### config.mk
export PLATFORM = ihp-sg13g2
export DESIGN_NAME = audio_filter_sequencer
export DESIGN_NICKNAME = d
export VERILOG_FILES = /design/src/rtl/audio_seq_pkg.sv /design/src/rtl/timeout_counter.sv /design/src/rtl/audio_filter_sequencer.sv
export SDC_FILE = /design/constraint.sdc
export NUM_CORES = 1
export LEC_CHECK = 0
export BUFFER_PORTS_ARGS = -buffer_cell sg13g2_buf_2
export CAP_MARGIN = 20
export CORE_ASPECT_RATIO = 0.8
export CORE_MARGIN = 22
export CORE_UTILIZATION = 50
export CTS_BUF_LIST = sg13g2_buf_2
export DETAILED_ROUTE_END_ITERATION = 12
export PLACE_DENSITY = 0.79
export RECOVER_POWER = 50
export REMOVE_ABC_BUFFERS = 1
export SETUP_SLACK_MARGIN = 0.15
export SYNTH_ARGS = -nofsm -noshare
export SYNTH_HDL_FRONTEND = slang
export SYNTH_HIERARCHICAL = 1
export SYNTH_SLANG_ARGS = --single-unit
export TNS_END_PERCENT = 1
### constraint.sdc
create_clock -name clk -period 2 [get_ports clk]
set_clock_uncertainty 0.1 [all_clocks]
set_input_delay 0.5 -clock clk [delete_from_list [all_inputs] [get_ports clk]]
set_output_delay 0.5 -clock clk [all_outputs]
set_load 0.1 [all_outputs]
### src/rtl/audio_seq_pkg.sv
// -----------------------------------------------------------------------------
// audio_seq_pkg
// Shared types and constants for the audio filter sequencer.
//   state_e              : sequencer FSM states
//   MIN_RD_TO_WR_LATENCY : cycles from a codec read strobe to the earliest
//                          codec write strobe for the same sample
// -----------------------------------------------------------------------------
package audio_seq_pkg;

  typedef enum logic [2:0] {
    S_WARMUP  = 3'd0,
    S_IDLE    = 3'd1,
    S_FILTER  = 3'd2,
    S_LATCH   = 3'd3,
    S_WAIT_WR = 3'd4
  } state_e;

  localparam int unsigned MIN_RD_TO_WR_LATENCY = 3;

endpackage

### src/rtl/timeout_counter.sv
// -----------------------------------------------------------------------------
// timeout_counter
// Up-counter with synchronous clear and a terminal-count flag at LIMIT-1.
// The count holds at LIMIT-1 once reached, so tc_o stays high until cleared.
//   clk_i    : clock
//   reset_i  : synchronous active-high reset, count -> 0
//   clear_i  : synchronous clear, count -> 0 (wins over enable_i)
//   enable_i : advance the count by one
//   tc_o     : high while count == LIMIT-1
// -----------------------------------------------------------------------------
module timeout_counter #(
  parameter int unsigned LIMIT = 1024
) (
  input  logic clk_i,
  input  logic reset_i,
  input  logic clear_i,
  input  logic enable_i,
  output logic tc_o
);

  localparam int unsigned CW = (LIMIT > 1) ? $clog2(LIMIT) : 1;

  logic [CW-1:0] count_q;
  logic [CW-1:0] count_d;

  assign tc_o = (count_q == CW'(LIMIT - 1));

  always_comb begin
    count_d = count_q;
    if (clear_i) begin
      count_d = '0;
    end else if (enable_i && !tc_o) begin
      count_d = count_q + CW'(1);
    end
  end

  always_ff @(posedge clk_i) begin
    if (reset_i) begin
      count_q <= '0;
    end else begin
      count_q <= count_d;
    end
  end

endmodule

### src/rtl/audio_filter_sequencer.sv
// -----------------------------------------------------------------------------
// audio_filter_sequencer
// Moves one stereo sample at a time from the codec, through the external
// left/right averaging filters, and back to the codec.
//
// Ports:
//   clk, reset                      : clock, synchronous active-high reset
//   bypass                          : 1 = write raw sample, 0 = filter output
//   read_ready / read               : codec input handshake
//   readdata_left/right             : codec input samples
//   write_ready / write             : codec output handshake
//   writedata_left/right            : codec output samples (registered)
//   filt_enable                     : one-cycle enable to both filters
//   filt_in_left/right              : filter data_in (the captured sample)
//   filt_out_left/right             : filter data_out
//   busy                            : high whenever the FSM is not in S_IDLE
//   drop_count                      : saturating count of timed-out writes
//   state_dbg                       : current FSM state, for observation
//
// Handshake: a transfer happens in any cycle where the strobe and its ready
// are both high. read is only raised in S_IDLE (read = read_ready there), and
// write is only raised in S_WAIT_WR (write = write_ready there); both are
// combinational, so each transfer strobes for exactly one cycle. read_ready
// seen in any other state is left for a later S_IDLE.
// -----------------------------------------------------------------------------
module audio_filter_sequencer
  import audio_seq_pkg::*;
#(
  parameter int unsigned DATA_WIDTH = 24,
  parameter int unsigned WR_TIMEOUT = 1024,
  parameter int unsigned DROP_WIDTH = 16
) (
  input  logic                  clk,
  input  logic                  reset,
  input  logic                  bypass,
  input  logic                  read_ready,
  input  logic                  write_ready,
  input  logic [DATA_WIDTH-1:0] readdata_left,
  input  logic [DATA_WIDTH-1:0] readdata_right,
  output logic                  read,
  output logic                  write,
  output logic [DATA_WIDTH-1:0] writedata_left,
  output logic [DATA_WIDTH-1:0] writedata_right,
  output logic                  filt_enable,
  output logic [DATA_WIDTH-1:0] filt_in_left,
  output logic [DATA_WIDTH-1:0] filt_in_right,
  input  logic [DATA_WIDTH-1:0] filt_out_left,
  input  logic [DATA_WIDTH-1:0] filt_out_right,
  output logic                  busy,
  output logic [DROP_WIDTH-1:0] drop_count,
  output state_e                state_dbg
);

  state_e                state_q;
  state_e                state_d;

  logic [DATA_WIDTH-1:0] cap_left_q;
  logic [DATA_WIDTH-1:0] cap_right_q;
  logic                  bypass_q;
  logic [DATA_WIDTH-1:0] wd_left_q;
  logic [DATA_WIDTH-1:0] wd_right_q;
  logic [DROP_WIDTH-1:0] drop_q;

  logic                  tmo_clear;
  logic                  tmo_enable;
  logic                  tmo_tc;
  logic                  drop_event;
  logic                  latch_out;

  // ---------------------------------------------------------------------------
  // Write timeout: cleared on the S_LATCH edge so the first S_WAIT_WR cycle
  // sees 0; terminal count means WR_TIMEOUT cycles have been spent waiting.
  // ---------------------------------------------------------------------------
  timeout_counter #(
    .LIMIT(WR_TIMEOUT)
  ) u_wr_timeout (
    .clk_i    (clk),
    .reset_i  (reset),
    .clear_i  (tmo_clear),
    .enable_i (tmo_enable),
    .tc_o     (tmo_tc)
  );

  // ---------------------------------------------------------------------------
  // Next-state and strobe logic
  // ---------------------------------------------------------------------------
  always_comb begin
    state_d     = state_q;
    read        = 1'b0;
    write       = 1'b0;
    filt_enable = 1'b0;
    tmo_clear   = 1'b0;
    tmo_enable  = 1'b0;
    drop_event  = 1'b0;
    latch_out   = 1'b0;
    case (state_q)
      // Filters ignore enable in their first cycle out of reset.
      S_WARMUP: begin
        state_d = S_IDLE;
      end
      S_IDLE: begin
        if (read_ready) begin
          read    = 1'b1;
          state_d = S_FILTER;
        end
      end
      // Filters run in bypass mode too so their window stays continuous.
      S_FILTER: begin
        filt_enable = 1'b1;
        state_d     = S_LATCH;
      end
      S_LATCH: begin
        latch_out = 1'b1;
        tmo_clear = 1'b1;
        state_d   = S_WAIT_WR;
      end
      S_WAIT_WR: begin
        write = write_ready;
        if (write_ready) begin
          // A write on the terminal-count cycle wins over the drop.
          state_d = S_IDLE;
        end else if (tmo_tc) begin
          drop_event = 1'b1;
          state_d    = S_IDLE;
        end else begin
          tmo_enable = 1'b1;
        end
      end
      default: begin
        state_d = S_WARMUP;
      end
    endcase
  end

  // ---------------------------------------------------------------------------
  // State and datapath registers
  // ---------------------------------------------------------------------------
  always_ff @(posedge clk) begin
    if (reset) begin
      state_q     <= S_WARMUP;
      cap_left_q  <= '0;
      cap_right_q <= '0;
      bypass_q    <= 1'b0;
      wd_left_q   <= '0;
      wd_right_q  <= '0;
      drop_q      <= '0;
    end else begin
      state_q <= state_d;
      // bypass is captured with the sample so later changes do not affect it.
      if (read) begin
        cap_left_q  <= readdata_left;
        cap_right_q <= readdata_right;
        bypass_q    <= bypass;
      end
      if (latch_out) begin
        if (bypass_q) begin
          wd_left_q  <= cap_left_q;
          wd_right_q <= cap_right_q;
        end else begin
          wd_left_q  <= filt_out_left;
          wd_right_q <= filt_out_right;
        end
      end
      if (drop_event && (drop_q != {DROP_WIDTH{1'b1}})) begin
        drop_q <= drop_q + DROP_WIDTH'(1);
      end
    end
  end

  assign filt_in_left    = cap_left_q;
  assign filt_in_right   = cap_right_q;
  assign writedata_left  = wd_left_q;
  assign writedata_right = wd_right_q;
  assign drop_count      = drop_q;
  assign busy            = (state_q != S_IDLE);
  assign state_dbg       = state_q;

endmodule

Word level (Yosys, flattened, before mapping)
Index checks and enable logic that the tools add are counted.
- register bits: 126
- bits in latches: 0
- memory bits (writable): 0
- ROM bits: 0
- memories kept: 0
- bitwise logic cells: 0
- eq/ne operators: 9
- order comparisons: 0
- shift operators: 0
- multipliers: 0
- divide/modulo/power cells: 0
- muxes and demuxes: 17
- reductions and logical operators: 6
- $add $sub $neg: 2
- operator list (kind ; count):
    $mux W24 ; 2
    $add A16 B1 Y16 const B ; 1
    $ne A16 B16 Y1 const B ; 1
    $pmux W3 S5 ; 1
    $mux W1 ; 11
    $add A10 B1 Y10 const B ; 1
    $eq A10 B10 Y1 const B ; 1
    $mux W3 ; 3
    $eq A3 B2 Y1 const B ; 2
    $eq A3 B1 Y1 const B ; 1
    $eq A3 B3 Y1 const B ; 1
    $logic_not A3 Y1 ; 1
    $ne A3 B1 Y1 const B ; 1
    $ne A3 B2 Y1 const B ; 1
    $logic_and A1 B1 Y1 ; 2
    $ne A2 B2 Y1 const B ; 1
    $reduce_and A2 Y1 ; 1
    $reduce_or A2 Y1 ; 1
    $logic_not A1 Y1 ; 1

Longest topological paths before layout
Gate-level depths: netlist (run 1).
- depth after elaboration: 5
- mapped depth: 10
- depth with buffers taken out: 8

Hierarchy
The synthesis (run 1) kept the hierarchy.
- by module, submodules not included (module ; seq. area each (sq um) ; area an instance (sq um) ; times used ; cells an instance):
    audio_filter_sequencer ; 5682.7 ; 10679.5 ; 1 ; 616
    timeout_counter ; 489.9 ; 1001.5 ; 1 ; 60

Worst setup path before layout (run 1)
No wires, ideal clock.
- path kind: register to output
- from: register state_q[1], in the netlist state_dbg[1]
- to: output port filt_enable
- cell stages (with the launch flop): 3
- required time: 1400 ps
- buffers on the path: 0
- slack: -238 ps
- arrival: 1638 ps
- cells stage by stage: dfrbpq_1 > inv_1 > nor3_1
- longest elaborated chain between the ends: 2
- RTL lines (element ; line ; RTL):
    from (decl) ; audio_filter_sequencer.sv:54 ; state_e state_q;
    from (signal assigned) ; audio_filter_sequencer.sv:148 ; state_q <= state_d;
    $eq A3 B2 Y1 ; audio_filter_sequencer.sv:96 ; case (state_q)
    $mux W1 ; audio_filter_sequencer.sv:96 ;
    to (decl) ; audio_filter_sequencer.sv:44 ; output logic filt_enable,
Every way passes these cells.

Worst setup path after layout (run 1)
Ends and elaborated chain as after synthesis.

==> results of run 1 <==
## worst max-delay path by stage
stage	from	to	slack, ns	cells past startpoint
6_report	state_dbg[1]$_SDFFE_PP0P_	filt_enable	0.23	3
5_1_grt	state_dbg[0]$_SDFFE_PP0P_	writedata_right[12]$_SDFFE_PP0P_	0.06	7
4_1_cts	state_dbg[1]$_SDFFE_PP0P_	filt_enable	0.16	3
3_5_place_dp	read_ready	filt_in_right[22]$_SDFFE_PP0P_	0.31	7
3_3_place_gp	read_ready	filt_in_right[9]$_SDFFE_PP0P_	0.36	7
2_1_floorplan	state_dbg[0]$_SDFFE_PP0P_	read	-0.49	2
## stage by stage
stage                     area (sq um)  utilization (%)  worst slack [ns]  setup TNS [ns]  cells
after floorplan                  11900                -            -0.491          -25.22    749
after global routing             14800             65.7            0.0563               0   1092
after global placement           14500             64.3             0.363               0   1040
final                            14800             65.7             0.226               0   1092
after detailed placement         14500             64.3             0.306               0   1040
after CTS                        15000             66.4             0.158               0   1092
## worst max-delay path, stage by stage (launching register included)
cell      delay, ns
dfrbpq_1       0.25
inv_1          0.12
nor3_1         0.24
buf_8          0.18
## sequential cells by signal, indices dropped and copies added (netlist names)
register / count
writedata_right: 24
writedata_left: 24
state_dbg: 3
filt_in_right: 24
bypass_q: 1
u_wr_timeout/count_q: 10
drop_count: 16
filt_in_left: 24
## cell families after synthesis
logic type / Yosys count / share of synthesized area, %
other: 2 / 0.124
DFF: 126 / 52.8
and+or+nand+nor: 348 / 25.9
AOI/OAI and AO/OA: 75 / 6.03
muxes: 56 / 8.70
buffers and inverters: 69 / 6.45
## metal layers
layer | track usage, % | wire length [um] | up-vias | part of all wire (%)
Metal4 | 0 | 418 | 0 | 1.5
Metal1 | - | - | 3070 | -
Metal2 | 21.5 | 13800 | 2551 | 50
Metal3 | 16.6 | 13600 | 79 | 49
Metal5 | 0 | 0 | - | 0
## report_power, final
| group | internal, mW | switching (mW) |
|---|---|---|
| clock network | 0.483 | 0.635 |
| logic | 0.227 | 0.554 |
| registers | 3.52 | 0.0455 |
| total | 4.23 | 1.23 |
## cell type report
cell class | count | area, sq um | share of cell area (%)
Inverter | 18 | 99.8 | 0.674
Timing Repair Buffer | 292 | 2440 | 16.5
Sequential cell | 126 | 6170 | 41.7
Clock inverter | 2 | 10.9 | 0.0735
Tie cell | 126 | 914 | 6.18
Multi-Input combinational cell | 479 | 4720 | 31.9
Clock buffer | 49 | 445 | 3.00
## synth_stat cells (2+ instances only)
cell      number  share of area, %
a21oi_1       63               4.9
a221oi_1       3              0.37
and2_1         6              0.47
and3_1         5              0.54
and4_1         6              0.75
buf_1         21               1.3
buf_2          8              0.62
buf_4         10               1.2
buf_8         12               2.4
dfrbpq_1     126                53
inv_1         17              0.79
mux2_1        56               8.7
nand2_1       59               3.7
nand2b_1      49               3.8
nand3_1       12              0.93
nand4_1        5              0.47
nor2_1       113               7.0
nor2b_1        7              0.54
nor3_1        63               4.9
nor3_2         3              0.42
nor4_1         5              0.47
nor4_2         4              0.75
o21ai_1        7              0.54
or2_1          2              0.16
or3_1          2              0.22
tiehi          2              0.12
## repair_timing
action                     in CTS  in global routing
pin swaps                       1                  0
setup buffers                   1                  0
gates resized for setup         1                  5
setup endpoints to repair       1                 21
==> results.cfg, run 1 <==
[outcome]
status = finished, violations left
violations = max-fanout violations

[routing]
drc_errors = 0
drt-initial-drc-count = 220
viasPerCell = 5.22
totalWireLength_um = 27700
avgRoutedWirePerCell_um = 25.4
ant_nets = 0
dr.pass1.iters = 4
via_count = 5700

[floorplanning]
taps = 0
start_util_pct = 51.8
core-area_sq_mm = 0.0225
num_rows = 35
ioPinCount = 220
die-area_sq_mm = 0.0388
die_h_um = 181
fp.dieW_um = 215

[clocking]
holdBufCountCts = 0
cts-buffers-inserted = 49
clk_latency_ns = 0.41
clk_path_buf_depth = 3
cts_root_buf = buf_2
clock-sinks = 126
cts_tree = built
htreeDepth = 5
clk_pin_slew_worst_paths_ns = 0.06

[cells_and_area]
nNetsFinal = 1193
antenna_cells = 0
final_common_cell = buf_2
final_cell_mix = buf_2, buf_1, tiehi
layout-drive-gt1-share_pct = 18.1
area_growth_pct = 26.7
fill_cells = 1219

[worst_setup_path]
cp-start-kind = register
r2r_end = writedata_right[22]$_SDFFE_PP0P_
critPathKind = reg2out
rr_startpoint = state_dbg[0]$_SDFFE_PP0P_
path_max_fanout = 5
end_kind = output pin
reg2reg_depth = 7
regToRegSetupSlack_ns = 0.27
crit_arrival_ns = 1.17
crit_required_ns = 1.40

[timing]
worst-slew-pin-transition_ns = 0.499
fin_hold_ws_ns = 0.158
max_freq_mhz = 564
rsz0062_at_grt = true
slew_viol_final = 0
fin_crit_ns = 1.77
hold_violations = 0
timing.max_slew.rel_slack_pct = 80.1
drv_fanout = 1
fin_crit_sh_pct = 88.7
setup_violations = 0

[logic_synthesis]
ys.warnings.count = 4
synthFlopType = dfrbpq_1
ys_seq_area_share_pct = 52.8
netlist_area_sq_mm = 0.0117
syn_avg_cell_area_sq_um = 17.3
synth-seq-cells = 126
synthCells = 676
synth_cell_types = 36

[hold_path]
hold_start = readdata_left[3]
hold_depth = 3
min_to = filt_in_left[3]$_SDFFE_PP0P_
hp-class = in2reg

[power]
max-vdd-ir-drop_uv = 3910
fin_total_pwr_mw = 5.46
p_per_area_mw_per_mm2 = 369
p_leak_nw = 537

[place]
gp_congestion = 0.608
numPortBuffers = 219
post-dp-hpwl_um = 22400

[grt]
grt_pass1_vias = 6145
grt_max_degree = 17
antenna_found_initial = 0
grt_pass1_wl_um = 41800
grt_overflow = 0
grt_use_total_pct = 9.43

[flow_run]
cap_violations = 0
(Power assumes the default switching activity.)
==> inputs of run 2 (changes only) <==
--- a/config.mk
+++ b/config.mk
@@ -7,12 +7,11 @@
 export LEC_CHECK = 0
 export BUFFER_PORTS_ARGS = -buffer_cell sg13g2_buf_2
 export CAP_MARGIN = 20
-export CORE_ASPECT_RATIO = 0.8
 export CORE_MARGIN = 22
-export CORE_UTILIZATION = 50
+export CORE_UTILIZATION = 53
 export CTS_BUF_LIST = sg13g2_buf_2
 export DETAILED_ROUTE_END_ITERATION = 12
-export PLACE_DENSITY = 0.79
+export PLACE_DENSITY = 0.83
 export RECOVER_POWER = 50
 export REMOVE_ABC_BUFFERS = 1
 export SETUP_SLACK_MARGIN = 0.15
==> run 2 against run 1 <==
The run still ends with max-fanout violations unresolved. Final cell count unchanged. Sequential power is essentially flat. Total power about the same. Critical path depth unchanged. Global-route usage grew 0.37 points. Sequential share of layout area about the same. Non-clock buffer count is the same. Cell area about the same. Setup slack better by 0.0095 ns. Via count decreased by 1.1%.
==> results.cfg, run 2 (synthesized netlist as in run 1, its figures left out) <==
[clocking]
clk_latency_ns = 0.41
cts-buffers-inserted = 49
clk_path_buf_depth = 3
htreeDepth = 5
clock-sinks = 126
cts_tree = built
cts_root_buf = buf_2
holdBufCountCts = 0
clk_pin_slew_worst_paths_ns = 0.05

[timing]
rsz0062_at_grt = true
setup_violations = 0
max_freq_mhz = 567
fin_hold_ws_ns = 0.162
setup_ws_ns = 0.235
fin_crit_ns = 1.76
slew_viol_final = 0
drv_fanout = 1
timing.max_slew.rel_slack_pct = 81.6
fin_crit_sh_pct = 88.2
setup_tns_ns = 0
worst-slew-pin-transition_ns = 0.462
hold_violations = 0

[cells_and_area]
antenna_cells = 0
final_cells = 1092
seqCellArea_sq_mm = 0.00617
multi_input_area_sq_mm = 0.00473
final_common_cell = buf_2
final_cell_mix = buf_2, buf_1, dfrbpq_1, tiehi, nor2_1
postLayoutCellArea_sq_mm = 0.0148
nNetsFinal = 1193
fill_cells = 1134
layout-drive-gt1-share_pct = 19.0
utilization_pct = 67.7
area_growth_pct = 26.8

[hold_path]
hold_start = readdata_right[22]
min_to = filt_in_right[22]$_SDFFE_PP0P_
hold_depth = 3
hp-class = in2reg

[worst_setup_path]
cp-start-kind = register
crit_required_ns = 1.40
end_kind = output pin
crit_arrival_ns = 1.16
path_max_fanout = 5
critPathKind = reg2out
regToRegSetupSlack_ns = 0.29
r2r_end = writedata_right[5]$_SDFFE_PP0P_
rr_startpoint = state_dbg[0]$_SDFFE_PP0P_
reg2reg_depth = 9

[grt]
grt_max_degree = 17
antenna_found_initial = 0
grt_use_total_pct = 9.80
grt_pass1_wl_um = 40900
grt_overflow = 0
grt_pass1_vias = 5886

[power]
max-vdd-ir-drop_uv = 3240
p_per_area_mw_per_mm2 = 369
p_leak_nw = 500
fin_total_pwr_mw = 5.46

[floorplanning]
start_util_pct = 53.4
core-area_sq_mm = 0.0219
fp.dieW_um = 192
num_rows = 39
ioPinCount = 220
die_h_um = 192
taps = 0
die-area_sq_mm = 0.0370

[routing]
viasPerCell = 5.16
drt-initial-drc-count = 282
via_count = 5635
totalWireLength_um = 27300
dr.pass1.iters = 4
drc_errors = 0
avgRoutedWirePerCell_um = 25.0
ant_nets = 0

[place]
numPortBuffers = 219
detailedPlace.worstSlack_ns = 0.148
gp_congestion = 0.604
post-dp-hpwl_um = 22100
dp.cells = 1039
place_area_sq_mm = 0.0145

[flow_run]
cap_violations = 0

[outcome]
status = finished, violations left
violations = max-fanout violations
## run 2: metal layers
layer,track usage [%],vias up,wire length [um]
Metal5,0,-,0
Metal4,0,0,477
Metal3,15.6,76,12200
Metal2,24.7,2489,14600
Metal1,-,3070,-
## run 2: area by class of cell
cell class | instances | share of cell area, %
clock inverter | 2 | 0.0735
multi-input combinational | 479 | 31.9
timing repair buffer | 292 | 16.5
inverter | 18 | 0.674
clock buffer | 49 | 3.00
sequential | 126 | 41.7
tie | 126 | 6.18
## run 2: repair_timing
| action | CTS | global route |
|---|---|---|
| resized for setup | 1 | 4 |
| pin swaps | 2 | 0 |
| setup buffers | 2 | 0 |
| setup endpoints to repair | 2 | 6 |
## run 2: worst max path at each step
| stage | end | cells past startpoint | startpoint | slack (ns) |
|---|---|---|---|---|
| after global placement | read | 3 | read_ready | 0.40 |
| final | filt_enable | 3 | state_dbg[1]$_SDFFE_PP0P_ | 0.24 |
| after CTS | read | 3 | state_dbg[0]$_SDFFE_PP0P_ | 0.15 |
| after detailed placement | writedata_right[5]$_SDFFE_PP0P_ | 9 | state_dbg[0]$_SDFFE_PP0P_ | 0.15 |
| after floorplan | read | 2 | state_dbg[0]$_SDFFE_PP0P_ | -0.49 |
| after global routing | writedata_right[5]$_SDFFE_PP0P_ | 9 | state_dbg[0]$_SDFFE_PP0P_ | 0.07 |
## run 2: critical path, stage by stage, from the launching register on
cell	delay, ns
dfrbpq_1	0.24
inv_1	0.11
nor3_1	0.23
buf_8	0.18
## run 2: power breakdown
group | internal, mW | total, mW | switching (mW)
sequential | 3.52 | 3.56 | 0.0449
combinational | 0.227 | 0.782 | 0.555
clock | 0.482 | 1.12 | 0.633
